`config.mk`:
```
export PLATFORM = ihp-sg13g2
export DESIGN_NAME = activation_pipe_flat
export DESIGN_NICKNAME = d
export VERILOG_FILES = /design/src/rtl/activation_pkg.sv /design/src/rtl/activation_if.sv /design/src/rtl/activation_alpha_bank.sv /design/src/rtl/activation_pipe.sv /design/src/flat_wrapper.sv
export SDC_FILE = /design/constraint.sdc
export NUM_CORES = 1
export LEC_CHECK = 0
export BUFFER_PORTS_ARGS = -buffer_cell sg13g2_buf_2
export CAP_MARGIN = 20
export CORE_AREA = 20 20 152 207
export DETAILED_ROUTE_END_ITERATION = 7
export DIE_AREA = 0 0 172 227
export GPL_ROUTABILITY_DRIVEN = 0
export PLACE_DENSITY_LB_ADDON = 0.2
export SKIP_CTS_REPAIR_TIMING = 1
export SLEW_MARGIN = 10
export SYNTH_ARGS = -nofsm -noshare
export SYNTH_HDL_FRONTEND = slang
export SYNTH_SLANG_ARGS = --single-unit
```
`constraint.sdc`:
```
create_clock -name clk -period 2.22 [get_ports clk]
set_input_delay 0.444 -clock clk [delete_from_list [all_inputs] [get_ports clk]]
set_output_delay 0.444 -clock clk [all_outputs]
set_load 0.05 [all_outputs]
```
`src/rtl/activation_pkg.sv`:
```
// Shared types and defaults for the activation pipeline.
// Provides the mode enum, default widths and the rounding constant.
package activation_pkg;

    typedef enum logic [1:0] {
        MODE_RELU        = 2'd0,
        MODE_LEAKY_SHIFT = 2'd1,
        MODE_PRELU       = 2'd2,
        MODE_CLIP        = 2'd3
    } mode_e;

    localparam int DEF_WIDTH       = 8;
    localparam int DEF_FRAC        = 5;
    localparam int DEF_ALPHA_WIDTH = 8;
    localparam int DEF_CHANNELS    = 4;
    localparam int DEF_ALPHA_RESET = 'h20;

    // Half an LSB of a value with frac_bits fractional bits.
    function automatic int round_const(input int frac_bits);
        return 1 << (frac_bits - 1);
    endfunction

endpackage

```
`src/rtl/activation_if.sv`:
```
// Stream and config bundle of the activation pipeline.
// slave: the pipe (takes cfg_*, in_*, out_ready; drives in_ready, out_*).
// master: the mirror view for whoever drives and consumes the stream.
interface activation_if #(
    parameter int WIDTH       = activation_pkg::DEF_WIDTH,
    parameter int ALPHA_WIDTH = activation_pkg::DEF_ALPHA_WIDTH,
    parameter int CH_W        = 2
);
    logic                       cfg_we;
    logic [CH_W-1:0]            cfg_ch;
    logic [ALPHA_WIDTH-1:0]     cfg_alpha;
    logic                       in_valid;
    logic                       in_ready;
    logic [CH_W-1:0]            in_ch;
    activation_pkg::mode_e      in_mode;
    logic signed [WIDTH-1:0]    x_in;
    logic                       out_valid;
    logic                       out_ready;
    logic [CH_W-1:0]            out_ch;
    logic signed [WIDTH-1:0]    y_out;
    logic                       sat_flag;

    modport slave (
        input  cfg_we, cfg_ch, cfg_alpha,
        input  in_valid, in_ch, in_mode, x_in,
        input  out_ready,
        output in_ready,
        output out_valid, out_ch, y_out, sat_flag
    );

    modport master (
        output cfg_we, cfg_ch, cfg_alpha,
        output in_valid, in_ch, in_mode, x_in,
        output out_ready,
        input  in_ready,
        input  out_valid, out_ch, y_out, sat_flag
    );

endinterface

```
`src/rtl/activation_alpha_bank.sv`:
```
// Per-channel alpha register file: one write port, one async read port.
// Ports: clk, reset, we/wr_ch/wr_data (write), rd_ch -> rd_data (read).
module activation_alpha_bank #(
    parameter int                     CHANNELS    = 4,
    parameter int                     ALPHA_WIDTH = 8,
    parameter int                     CH_W        = 2,
    parameter logic [ALPHA_WIDTH-1:0] ALPHA_RESET = 8'h20
) (
    input  logic                   clk,
    input  logic                   reset,
    input  logic                   we,
    input  logic [CH_W-1:0]        wr_ch,
    input  logic [ALPHA_WIDTH-1:0] wr_data,
    input  logic [CH_W-1:0]        rd_ch,
    output logic [ALPHA_WIDTH-1:0] rd_data
);

    logic [ALPHA_WIDTH-1:0] alpha_q [CHANNELS];
    logic [ALPHA_WIDTH-1:0] alpha_d [CHANNELS];

    always_comb begin
        alpha_d = alpha_q;
        if (we) begin
            alpha_d[wr_ch] = wr_data;
        end
    end

    // Read sees the pre-edge value, so a same-cycle write is not forwarded.
    assign rd_data = alpha_q[rd_ch];

    always_ff @(posedge clk or posedge reset) begin
        if (reset) begin
            for (int i = 0; i < CHANNELS; i++) begin
                alpha_q[i] <= ALPHA_RESET;
            end
        end else begin
            alpha_q <= alpha_d;
        end
    end

endmodule

```
`src/rtl/activation_pipe.sv`:
```
// Two-stage multi-mode activation unit with per-channel alpha.
// Ports: clk, reset, bus (slave: cfg write, input stream, output stream).
module activation_pipe
    import activation_pkg::*;
#(
    parameter int WIDTH       = DEF_WIDTH,
    parameter int FRAC        = DEF_FRAC,
    parameter int ALPHA_WIDTH = DEF_ALPHA_WIDTH,
    parameter int CHANNELS    = DEF_CHANNELS,
    parameter int CH_W        = $clog2(CHANNELS),
    parameter logic [ALPHA_WIDTH-1:0] ALPHA_RESET =
        ALPHA_WIDTH'(DEF_ALPHA_RESET)
) (
    input logic        clk,
    input logic        reset,
    activation_if.slave bus
);

    localparam int PW   = WIDTH + ALPHA_WIDTH + 1;
    localparam int YMAX = 2 ** (WIDTH - 1) - 1;
    localparam logic signed [PW-1:0] RND =
        PW'(round_const(ALPHA_WIDTH));
    localparam logic [ALPHA_WIDTH-1:0] SHMAX =
        ALPHA_WIDTH'(WIDTH - 1);

    if (FRAC < 0 || FRAC >= WIDTH) begin : g_frac_chk
        $error("FRAC must lie in [0, WIDTH-1]");
    end

    typedef struct packed {
        logic signed [WIDTH-1:0] x;
        logic [CH_W-1:0]         ch;
        mode_e                   mode;
        logic [ALPHA_WIDTH-1:0]  alpha;
    } s1_t;

    typedef struct packed {
        logic signed [WIDTH-1:0] y;
        logic [CH_W-1:0]         ch;
        logic                    sat;
    } s2_t;

    logic s1_valid_q, s1_valid_d;
    logic s2_valid_q, s2_valid_d;
    s1_t  s1_q, s1_d;
    s2_t  s2_q, s2_d;
    s2_t  res;
    logic adv1, adv2;

    logic [ALPHA_WIDTH-1:0]  rd_alpha;
    logic signed [WIDTH-1:0] x1;
    logic [ALPHA_WIDTH-1:0]  shamt;
    logic signed [PW-1:0]    prod;
    logic signed [WIDTH-1:0] clip_t;

    activation_alpha_bank #(
        .CHANNELS    (CHANNELS),
        .ALPHA_WIDTH (ALPHA_WIDTH),
        .CH_W        (CH_W),
        .ALPHA_RESET (ALPHA_RESET)
    ) u_bank (
        .clk     (clk),
        .reset   (reset),
        .we      (bus.cfg_we),
        .wr_ch   (bus.cfg_ch),
        .wr_data (bus.cfg_alpha),
        .rd_ch   (bus.in_ch),
        .rd_data (rd_alpha)
    );

    assign adv2 = ~s2_valid_q | bus.out_ready;
    assign adv1 = ~s1_valid_q | adv2;
    assign x1   = s1_q.x;

    // Result of the beat held in S1, registered into S2.
    always_comb begin
        res     = '0;
        res.ch  = s1_q.ch;
        res.y   = x1;
        res.sat = 1'b0;
        shamt   = (s1_q.alpha > SHMAX) ? SHMAX : s1_q.alpha;
        prod    = $signed({{(PW-WIDTH){x1[WIDTH-1]}}, x1})
                * $signed({{(PW-ALPHA_WIDTH){1'b0}}, s1_q.alpha});
        // Clip level is alpha read as raw output LSBs, capped at +max.
        clip_t  = (int'(s1_q.alpha) > YMAX) ? WIDTH'(YMAX)
                                            : WIDTH'(s1_q.alpha);
        if (x1[WIDTH-1]) begin
            unique case (s1_q.mode)
                MODE_RELU:        res.y = '0;
                MODE_LEAKY_SHIFT: res.y = x1 >>> shamt;
                MODE_PRELU:
                    res.y = WIDTH'((prod + RND) >>> ALPHA_WIDTH);
                MODE_CLIP:        res.y = '0;
            endcase
        end else if (s1_q.mode == MODE_CLIP && x1 > clip_t) begin
            res.y   = clip_t;
            res.sat = 1'b1;
        end
    end

    always_comb begin
        s1_valid_d = s1_valid_q;
        s1_d       = s1_q;
        if (adv1) begin
            s1_valid_d = bus.in_valid;
            if (bus.in_valid) begin
                s1_d.x     = bus.x_in;
                s1_d.ch    = bus.in_ch;
                s1_d.mode  = bus.in_mode;
                s1_d.alpha = rd_alpha;
            end
        end
        s2_valid_d = s2_valid_q;
        s2_d       = s2_q;
        if (adv2) begin
            s2_valid_d = s1_valid_q;
            if (s1_valid_q) begin
                s2_d = res;
            end
        end
    end

    always_ff @(posedge clk or posedge reset) begin
        if (reset) begin
            s1_valid_q <= 1'b0;
            s2_valid_q <= 1'b0;
            s1_q       <= '0;
            s2_q       <= '0;
        end else begin
            s1_valid_q <= s1_valid_d;
            s2_valid_q <= s2_valid_d;
            s1_q       <= s1_d;
            s2_q       <= s2_d;
        end
    end

    assign bus.in_ready  = adv1;
    assign bus.out_valid = s2_valid_q;
    assign bus.y_out     = s2_q.y;
    assign bus.out_ch    = s2_q.ch;
    assign bus.sat_flag  = s2_q.sat;

endmodule
```
`src/flat_wrapper.sv`:
```
// flat-port wrapper written by rule: the top's interface ports become plain ports
module activation_pipe_flat import activation_pkg::*;
#(
    parameter int WIDTH       = DEF_WIDTH,
    parameter int FRAC        = DEF_FRAC,
    parameter int ALPHA_WIDTH = DEF_ALPHA_WIDTH,
    parameter int CHANNELS    = DEF_CHANNELS,
    parameter int CH_W        = $clog2(CHANNELS),
    parameter logic [ALPHA_WIDTH-1:0] ALPHA_RESET =
        ALPHA_WIDTH'(DEF_ALPHA_RESET)
)
  (clk, reset, bus_cfg_we, bus_cfg_ch, bus_cfg_alpha, bus_in_valid, bus_in_ch, bus_in_mode, bus_x_in, bus_out_ready, bus_in_ready, bus_out_valid, bus_out_ch, bus_y_out, bus_sat_flag);
  activation_if #(.WIDTH(WIDTH), .ALPHA_WIDTH(ALPHA_WIDTH), .CH_W(CH_W)) bus_i ();
  input logic clk;
  input logic reset;
  input wire logic [$bits(bus_i.cfg_we)-1:0] bus_cfg_we;
  input wire logic [$bits(bus_i.cfg_ch)-1:0] bus_cfg_ch;
  input wire logic [$bits(bus_i.cfg_alpha)-1:0] bus_cfg_alpha;
  input wire logic [$bits(bus_i.in_valid)-1:0] bus_in_valid;
  input wire logic [$bits(bus_i.in_ch)-1:0] bus_in_ch;
  input wire logic [$bits(bus_i.in_mode)-1:0] bus_in_mode;
  input wire logic [$bits(bus_i.x_in)-1:0] bus_x_in;
  input wire logic [$bits(bus_i.out_ready)-1:0] bus_out_ready;
  output wire logic [$bits(bus_i.in_ready)-1:0] bus_in_ready;
  output wire logic [$bits(bus_i.out_valid)-1:0] bus_out_valid;
  output wire logic [$bits(bus_i.out_ch)-1:0] bus_out_ch;
  output wire logic [$bits(bus_i.y_out)-1:0] bus_y_out;
  output wire logic [$bits(bus_i.sat_flag)-1:0] bus_sat_flag;
  assign bus_i.cfg_we = bus_cfg_we;
  assign bus_i.cfg_ch = bus_cfg_ch;
  assign bus_i.cfg_alpha = bus_cfg_alpha;
  assign bus_i.in_valid = bus_in_valid;
  assign bus_i.in_ch = bus_in_ch;
  assign bus_i.in_mode = bus_in_mode;
  assign bus_i.x_in = bus_x_in;
  assign bus_i.out_ready = bus_out_ready;
  assign bus_in_ready = bus_i.in_ready;
  assign bus_out_valid = bus_i.out_valid;
  assign bus_out_ch = bus_i.out_ch;
  assign bus_y_out = bus_i.y_out;
  assign bus_sat_flag = bus_i.sat_flag;
  activation_pipe #(.WIDTH(WIDTH), .FRAC(FRAC), .ALPHA_WIDTH(ALPHA_WIDTH), .CHANNELS(CHANNELS), .CH_W(CH_W), .ALPHA_RESET(ALPHA_RESET)) u_core (.clk(clk), .reset(reset), .bus(bus_i));
endmodule
```
==> results of run 1 <==
==> worst register-to-register path: stages, from the launching register on <==
cell      delay (ns)
dfrbpq_2        0.19
buf_8           0.09
buf_8           0.08
nand2b_1        0.09
o21ai_1         0.10
a22oi_1         0.10
xnor2_1         0.19
buf_1           0.13
nor2_1          0.05
nor4_2          0.17
nor4_2          0.09
buf_2           0.10
a221oi_1        0.17
o21ai_1         0.09
buf_2           0.10
and3_2          0.11
a21oi_2         0.13
mux2_1          0.19
a221oi_1        0.16
==> metal layers <==
metal   wire, um  part of all wire (%)  global-route usage [%]
Metal4      1130                   4.8                   0.344
Metal2     13700                    58                    23.0
Metal5         0                     0                       0
Metal3      8830                    37                    11.1
==> power by group through the flow <==
stage / Clock, mW / Combinational, mW / Sequential (mW)
after floorplan: 0 / 3.62 / 2.12
after global placement: 0 / 5.39 / 2.04
after detailed placement: 0 / 5.57 / 2.05
after CTS: 1.58 / 5.60 / 2.04
after global routing: 1.63 / 6.81 / 2.08
final: 1.56 / 6.14 / 2.06
==> stage by stage <==
stage / setup TNS, ns / hold WS [ns] / cells / setup slack [ns]
final: -1.29 / 0.291 / 1036 / -0.239
after global placement: -1.03 / 0.274 / 977 / -0.182
after floorplan: 0 / 0.262 / 740 / 0.0944
after CTS: -1.75 / 0.294 / 1009 / -0.296
after detailed placement: -1.57 / 0.285 / 977 / -0.282
after global routing: -2.97 / 0.296 / 1036 / -0.427
==> logic make-up after synthesis <==
logic type	count (synthesis)	share of synthesized area, %
flip-flops	65	29.9
multiplexers	68	13.1
XOR/XNOR	71	9.66
AO/OA/AOI/OAI	161	15.3
buffers and inverters	79	8.22
AND/OR/NAND/NOR	296	23.9
==> worst min path at each step <==
stage	from	endpoint	slack, ns	cells after the start
detailed placement	u_core.bus.sat_flag$_DFFE_PP0P_	u_core.bus.sat_flag$_DFFE_PP0P_	0.28	2
CTS	u_core.bus.sat_flag$_DFFE_PP0P_	u_core.bus.sat_flag$_DFFE_PP0P_	0.29	2
floorplan	u_core.u_bank.alpha_q[13]$_DFFE_PP1P_	u_core.u_bank.alpha_q[13]$_DFFE_PP1P_	0.26	2
global placement	u_core.u_bank.alpha_q[5]$_DFFE_PP1P_	u_core.u_bank.alpha_q[5]$_DFFE_PP1P_	0.27	2
finish	u_core.bus.y_out[2]$_DFFE_PP0P_	u_core.bus.y_out[2]$_DFFE_PP0P_	0.29	2
global route	bus_in_valid	u_core.s1_valid_q$_DFFE_PP0P_	0.30	2
==> layout make-up <==
| type | count | area [um^2] | area share [%] |
|---|---|---|---|
| repair buffers | 320 | 2820 | 20.6 |
| multi-input cells | 596 | 6710 | 49.0 |
| clock buffers | 17 | 749 | 5.47 |
| clock inverters | 15 | 81.6 | 0.596 |
| inverters | 23 | 127 | 0.928 |
| flip-flops and latches | 65 | 3210 | 23.4 |
==> Yosys cell counts, drive strengths merged (2+ instances only) <==
cell type / n / area [um^2]
a21o: 11 / 140
nand2: 97 / 715
buf: 56 / 751
and4: 2 / 29.0
mux2: 60 / 1090
inv: 23 / 125
a221oi: 15 / 218
nor4: 3 / 32.7
nor2: 49 / 359
nor3: 21 / 198
dfrbpq: 65 / 3180
nand3b: 5 / 63.5
and3: 7 / 88.9
nand4: 16 / 174
o21ai: 71 / 644
and2: 24 / 218
xor2: 17 / 247
mux4: 8 / 305
nor2b: 12 / 109
xnor2: 54 / 784
a22oi: 20 / 217
a21oi: 44 / 410
or2: 12 / 109
nand2b: 22 / 200
nand3: 22 / 200
or4: 3 / 43.5
==> sequential cells by signal, indices dropped and copies added, names as in the netlist <==
register and flops:
u_core.u_bank.alpha_q 32, u_core.s1_q 10, u_core.bus.y_out 8, u_core.x1 8
u_core.bus.out_ch 2, u_core.res 2, u_core.bus.out_valid 1, u_core.bus.sat_flag 1
u_core.s1_valid_q 1
==> run_results.csv, run 1 <==
group,metric,value,unit
run_status,violations,"max-fanout violations, negative setup slack",
cts,clock-sinks,65,
sta,setup_viol,8,
cts,clk_pin_slew,0.03,ns
sta,fmax,0.407,GHz
power_and_ir_drop,leakage,719,nW
critical_path,crit_end,"u_core.bus.y_out[5]$_DFFE_PP0P_",
sta,min_period,2.46,ns
layout,nets,1050,
placement,io_buffers,39,
sta,slew_headroom,79.5,%
global_routing,grt_pass1_wl,37800,um
critical_path,path_cells,"buf_8, buf_8, nand2b_1, o21ai_1, a22oi_1, xnor2_1, buf_1, nor2_1, nor4_2, nor4_2, buf_2, a221oi_1, o21ai_1, buf_2, and3_2, a21oi_2, mux2_1, a221oi_1",
sta,fanout_violations,1,
power_and_ir_drop,power,9.76,mW
power_and_ir_drop,p_sw,3.82,mW
critical_path,critPathTopFamily,"compound AO/OA/AOI/OAI gates",
synthesis,syn_inst,740,
worst_hold_path,hold_class,"reg2reg",
sta,fin_crit_sh,111,%
synthesis,synth_fp_nets,767,
synthesis,ys_ff_latch,65,
floorplanning,tapCellCount,0,
floorplanning,initial_utilization,44.7,%
route,vias,6231,
power_and_ir_drop,power_density,712,mW/mm^2
floorplanning,core,0.0239,mm^2
power_and_ir_drop,switching_share,39.2,%
cts,numCtsBuffers,17,
critical_path,cp.required,2.37,ns
layout,final_cell_area,0.0137,mm^2
synthesis,ys_warn_count,1,
layout,final_cell_mix,"buf_1 (228), nand2_1 (90), o21ai_1 (71)",
cts,clock_latency,0.30,ns
route,finalWirelength,23700,um
critical_path,reg2reg_to,"u_core.bus.y_out[5]$_DFFE_PP0P_",
sta,rsz0062_at_grt,"true",
layout,final_common_cell,"buf_1",
critical_path,crit_fanout,8,
synthesis,ys.flop_type,"dfrbpq_1",
critical_path,arrival,2.60,ns
flow_run,maxCapViolCount,0,
critical_path,crit_slowest_cell,"dfrbpq_2",
synthesis,synth_seq_area_share,29.9,%
power_and_ir_drop,seqPwrFrac,21.1,%
critical_path,end_kind,"flip-flop",
layout,fin_util,57.4,%
synthesis,netlist_area,0.0107,mm^2
power_and_ir_drop,p_int,5.93,mW
floorplanning,rows,48,
critical_path,cp.depth,18,
layout,antennaDiodeCount,0,
global_routing,grt_pass1_vias,5915,
critical_path,cpPeakStageDelay,0.19,ns
power_and_ir_drop,vdd_drop_max,0.0112,V
synthesis,ys_types,36,
route,routed_via_density,6.01,
floorplanning,die_w,172,um
layout,synthToLayoutAreaGrowth,28.4,%
run_status,run_status,"finished with violations",
critical_path,r2r_slack,-0.24,ns
critical_path,worstSetupPathType,"reg2reg",
global_routing,grt_max_degree,17,
floorplanning,die_height,227,um
cts,htree_levels,4,
sta,slew_violations,0,
floorplanning,dieArea,0.0390,mm^2
layout,drive_above_1_share,14.2,%
critical_path,path_buf_inv,5,
route,drt_first_pass_iters,4,
critical_path,ff2ff_path_depth,18,
layout,fillers,1379,
global_routing,antenna_found_initial,0,
route,drc_errors,0,
synthesis,synth.avg_cell_area,14.4,um^2
route,antenna_left,0,
placement,placed_area,0.0124,mm^2
cts,root_buffer,"buf_8",
sta,worst_pin_slew,0.515,ns
global_routing,grtUsageTotal,8.30,%
power_and_ir_drop,p_comb_share,62.9,%
cts,cts_tree,"done",
critical_path,cp-start-kind,"flip-flop",
critical_path,cp-startpoint,"u_core.s1_q[2]$_DFFE_PP0P_",
cts,clock_path_buffers,2,
placement,hpwlAfterDp,19100,um
floorplanning,io_pins,40,
global_routing,grt.overflow.total,0,
sta,hold_viol,0,
route,wire_per_inst,22.9,um
critical_path,reg2reg_from,"u_core.s1_q[2]$_DFFE_PP0P_",
sta,timing.final.ws_setup,-0.239,ns
sta,fin_skew,0.00593,ns
power_and_ir_drop,p_clk_share,16.0,%
route,dr.first_iter.drc_count,401,
Power figures use the tool's default switching activity.
==> inputs of run 2 (changes only) <==
--- a/config.mk
+++ b/config.mk
@@ -12,6 +12,7 @@
 export DIE_AREA = 0 0 172 227
 export GPL_ROUTABILITY_DRIVEN = 0
 export PLACE_DENSITY_LB_ADDON = 0.2
+export RECOVER_POWER = 100
 export SKIP_CTS_REPAIR_TIMING = 1
 export SLEW_MARGIN = 10
 export SYNTH_ARGS = -nofsm -noshare
==> run_results.csv, run 2 (synthesized netlist as in run 1, its figures left out) <==
group,metric,value,unit
critical_path,arrival,2.59,ns
power_and_ir_drop,vdd_drop_max,0.0110,V
layout,antennaDiodeCount,0,
placement,pre_cts_ws,-0.282,ns
cts,clock_path_buffers,2,
sta,min_period,2.44,ns
sta,fin_skew,0.00594,ns
layout,synthToLayoutAreaGrowth,28.1,%
layout,final_cell_mix,"buf_1 (244), nand2_1 (90), o21ai_1 (71)",
sta,fmax,0.409,GHz
critical_path,cp.required,2.37,ns
route,routed_via_density,6.03,
route,finalWirelength,23700,um
floorplanning,rows,48,
global_routing,grt_max_degree,17,
power_and_ir_drop,leakage,719,nW
critical_path,worstSetupPathType,"reg2reg",
run_status,violations,"max-fanout violations, negative setup slack",
cts,root_buffer,"buf_8",
layout,register_area,0.00321,mm^2
layout,fillers,1389,
route,drc_errors,0,
sta,timing.final.ws_setup,-0.223,ns
power_and_ir_drop,power_density,712,mW/mm^2
global_routing,grt.overflow.total,0,
layout,largestRegisters,"u_core.u_bank.alpha_q: 32 flops, u_core.s1_q: 10 flops",
flow_run,maxCapViolCount,0,
sta,fin_crit_sh,110,%
cts,htree_levels,4,
critical_path,r2r_slack,-0.22,ns
sta,worst_pin_slew,0.514,ns
sta,fanout_violations,1,
worst_hold_path,hold_class,"reg2reg",
run_status,run_status,"finished with violations",
critical_path,crit_fanout,8,
layout,nets,1050,
global_routing,grt_pass1_wl,37800,um
sta,finalSetupTns,-1.22,ns
global_routing,grt_pass1_vias,5915,
sta,hold_viol,0,
layout,drive_above_1_share,12.6,%
critical_path,cp-start-kind,"flip-flop",
layout,multi_input_area,0.00671,mm^2
sta,setup_viol,8,
floorplanning,initial_utilization,44.7,%
floorplanning,die_height,227,um
cts,clock_latency,0.30,ns
global_routing,grtUsageTotal,8.30,%
global_routing,antenna_found_initial,0,
floorplanning,core,0.0239,mm^2
route,antenna_left,0,
layout,max_flop_register,"u_core.u_bank.alpha_q",
floorplanning,dieArea,0.0390,mm^2
route,vias,6252,
placement,io_buffers,39,
floorplanning,die_w,172,um
route,dr.first_iter.drc_count,445,
cts,cts_tree,"done",
layout,largest_reg_flops,32,
cts,numCtsBuffers,17,
cts,clock-sinks,65,
floorplanning,io_pins,40,
critical_path,end_kind,"flip-flop",
layout,final_common_cell,"buf_1",
placement,hpwlAfterDp,19100,um
route,drt_first_pass_iters,4,
sta,slew_violations,0,
sta,slew_headroom,79.5,%
sta,rsz0062_at_grt,"true",
cts,clk_pin_slew,0.03,ns
route,wire_per_inst,22.9,um
floorplanning,tapCellCount,0,
run 2: power breakdown:
part | internal [mW] | switching, mW
sequential | 1.92 | 0.141
combinational | 2.90 | 3.21
clock | 1.10 | 0.459
run 2: per-stage QoR:
| stage | total power [mW] | util [%] | cells | cell area, um^2 | hold slack [ns] |
|---|---|---|---|---|---|
| 2_1_floorplan | 5.74 | - | 740 | 10700 | 0.262 |
| 3_3_place_gp | 7.44 | 51.9 | 977 | 12400 | 0.274 |
| 6_report | 9.73 | 57.3 | 1036 | 13700 | 0.290 |
| 4_1_cts | 9.22 | 55.4 | 1009 | 13200 | 0.294 |
| 5_1_grt | 10.5 | 57.3 | 1036 | 13700 | 0.296 |
| 3_5_place_dp | 7.62 | 51.9 | 977 | 12400 | 0.285 |
run 2: final timing paths:
path / startpoint / endpoint / cells past startpoint
hold reg to reg: u_core.bus.y_out[2]$_DFFE_PP0P_ / u_core.bus.y_out[2]$_DFFE_PP0P_ / 2
min in group asynchronous: reset / u_core.bus.sat_flag$_DFFE_PP0P_ / 2
hold / removal: u_core.bus.y_out[2]$_DFFE_PP0P_ / u_core.bus.y_out[2]$_DFFE_PP0P_ / 2
max in group asynchronous: reset / u_core.s1_q[2]$_DFFE_PP0P_ / 4
setup / recovery: u_core.s1_q[2]$_DFFE_PP0P_ / u_core.bus.y_out[5]$_DFFE_PP0P_ / 18
setup reg to reg: u_core.s1_q[2]$_DFFE_PP0P_ / u_core.bus.y_out[5]$_DFFE_PP0P_ / 18
run 2: routing by layer:
metal	vias up	GRT usage, %	wire length (um)
Metal5	-	0	54
Metal4	4	0.344	1220
Metal3	222	11.1	8770
Metal2	2804	23.0	13700
Metal1	3222	-	-
run 2: area by class of cell:
type	instances	area share [%]
Clock buffer	17	5.48
Multi-Input combinational cell	596	49.1
Timing Repair Buffer	320	20.4
Sequential cell	65	23.5
Inverter	23	0.930
Clock inverter	15	0.598
run 2: critical path: stages (launching register included):
cell	delay [ns]
dfrbpq_2	0.19
buf_8	0.09
buf_8	0.08
nand2b_1	0.09
o21ai_1	0.10
a22oi_1	0.10
xnor2_1	0.19
buf_1	0.13
nor2_1	0.05
nor4_2	0.17
nor4_2	0.09
buf_2	0.10
a221oi_1	0.17
o21ai_1	0.09
buf_2	0.10
and3_2	0.11
a21oi_2	0.12
mux2_1	0.19
a221oi_1	0.16
==> inputs of run 3 (changes only) <==
--- a/config.mk
+++ b/config.mk
@@ -7,9 +7,10 @@
 export LEC_CHECK = 0
 export BUFFER_PORTS_ARGS = -buffer_cell sg13g2_buf_2
 export CAP_MARGIN = 20
-export CORE_AREA = 20 20 152 207
+export CORE_AREA = 20 20 175 178
+export CTS_CLUSTER_DIAMETER = 50
 export DETAILED_ROUTE_END_ITERATION = 7
-export DIE_AREA = 0 0 172 227
+export DIE_AREA = 0 0 195 198
 export GPL_ROUTABILITY_DRIVEN = 0
 export PLACE_DENSITY_LB_ADDON = 0.2
 export RECOVER_POWER = 100
==> run_results.csv, run 3 (synthesized netlist as in run 1, its figures left out) <==
group,metric,value,unit
run_status,run_status,"finished with violations",
run_status,violations,"max-fanout violations, negative setup slack",
critical_path,cp.required,2.37,ns
sta,fin_crit_sh,110,%
route,drc_errors,0,
cts,cts_tree,"done",
layout,largestRegisters,"u_core.u_bank.alpha_q: 32 flops, u_core.s1_q: 10 flops",
critical_path,worstSetupPathType,"reg2reg",
placement,dp_cells,987,
sta,slew_violations,0,
global_routing,antenna_found_initial,0,
floorplanning,die_height,198,um
placement,io_buffers,39,
sta,min_period,2.44,ns
cts,numCtsBuffers,17,
layout,fillers,1367,
floorplanning,core,0.0240,mm^2
placement,hpwlAfterDp,18400,um
power_and_ir_drop,power,9.61,mW
layout,final_common_cell,"buf_1",
floorplanning,rows,41,
critical_path,end_kind,"flip-flop",
power_and_ir_drop,vdd_drop_max,0.0138,V
sta,hold_viol,0,
critical_path,crit_fanout,6,
sta,finalSetupTns,-1.35,ns
route,finalWirelength,23000,um
global_routing,grt.overflow.total,0,
critical_path,arrival,2.58,ns
cts,clk_pin_slew,0.03,ns
layout,stdcell_count,1043,
power_and_ir_drop,power_density,714,mW/mm^2
floorplanning,dieArea,0.0386,mm^2
layout,largest_reg_flops,32,
sta,worst_pin_slew,0.547,ns
power_and_ir_drop,leakage,736,nW
route,dr.first_iter.drc_count,301,
cts,htree_levels,4,
layout,drive_above_1_share,10.2,%
global_routing,grt_pass1_wl,36800,um
route,routed_via_density,5.88,
cts,clock-sinks,65,
route,drt_first_pass_iters,4,
global_routing,grt_pass1_vias,6018,
cts,clock_latency,0.29,ns
floorplanning,io_pins,40,
critical_path,cp-start-kind,"flip-flop",
placement,pre_cts_ws,-0.301,ns
cts,root_buffer,"buf_8",
route,antenna_left,0,
sta,slew_headroom,78.2,%
sta,setup_viol,8,
floorplanning,die_w,195,um
layout,antennaDiodeCount,0,
route,wire_per_inst,22.0,um
global_routing,grt_max_degree,17,
layout,max_flop_register,"u_core.u_bank.alpha_q",
route,vias,6138,
sta,timing.final.ws_setup,-0.216,ns
worst_hold_path,hold_class,"reg2reg",
cts,clock_path_buffers,2,
sta,rsz0062_at_grt,"true",
floorplanning,tapCellCount,0,
layout,final_cell_mix,"buf_1 (265), nand2_1 (92), o21ai_1 (71)",
layout,fin_util,56.2,%
layout,synthToLayoutAreaGrowth,26.2,%
sta,fanout_violations,1,
floorplanning,initial_utilization,44.5,%
global_routing,grtUsageTotal,7.92,%
layout,nets,1057,
sta,fmax,0.410,GHz
sta,fin_skew,0.00453,ns
flow_run,maxCapViolCount,0,
[run 3: critical path, stage by stage, from the launching register on]
cell and delay (ns):
dfrbpq_2 0.21, buf_8 0.08, a22oi_1 0.07, o21ai_1 0.16
xnor2_1 0.16, buf_1 0.11, a21o_1 0.09, a21o_1 0.13
a21oi_1 0.11, nor4_2 0.14, buf_2 0.12, a221oi_1 0.07
o21ai_1 0.16, buf_1 0.12, and3_2 0.18, buf_1 0.08
nand2_1 0.04, a21o_1 0.11, a221oi_1 0.14
[run 3: path summary, 6_finish.rpt]
check                                                 startpoint                                     to  slack [ns]  cells after the start
max in group asynchronous                                  reset             u_core.s1_q[1]$_DFFE_PP0P_        1.16                      4
hold / removal             u_core.u_bank.alpha_q[13]$_DFFE_PP1P_  u_core.u_bank.alpha_q[13]$_DFFE_PP1P_        0.29                      2
hold reg to reg            u_core.u_bank.alpha_q[13]$_DFFE_PP1P_  u_core.u_bank.alpha_q[13]$_DFFE_PP1P_        0.29                      2
setup / recovery                      u_core.s1_q[1]$_DFFE_PP0P_        u_core.bus.y_out[6]$_DFFE_PP0P_       -0.22                     18
setup reg to reg                      u_core.s1_q[1]$_DFFE_PP0P_        u_core.bus.y_out[6]$_DFFE_PP0P_       -0.22                     18
min in group asynchronous                                  reset          u_core.s1_valid_q$_DFFE_PP0P_        0.49                      2
[run 3: final cells by class]
type	instances	area (um^2)	area share [%]
multi-input cells	596	6660	49.5
flip-flops and latches	65	3200	23.8
repair buffers	327	2640	19.6
clock buffers	17	749	5.57
inverters	23	125	0.930
clock inverters	15	81.6	0.606
[run 3: where the power goes]
group / switching [mW] / total, mW / internal, mW
clock network: 0.443 / 1.54 / 1.10
logic: 3.25 / 6.01 / 2.76
registers: 0.142 / 2.06 / 1.92
[run 3: routing by layer]
layer | wire (um) | global-route usage, % | share of wire, %
Metal5 | 2 | 0 | 0.0087
Metal4 | 744 | 0 | 3.2
Metal3 | 9720 | 11.8 | 42
Metal2 | 12500 | 21.0 | 54
[run 3: per-stage QoR]
step | hold slack [ns] | area, um^2
floorplan | 0.262 | 10700
global placement | 0.272 | 12400
detailed placement | 0.275 | 12400
CTS | 0.283 | 13200
global route | 0.301 | 13500
finish | 0.286 | 13500
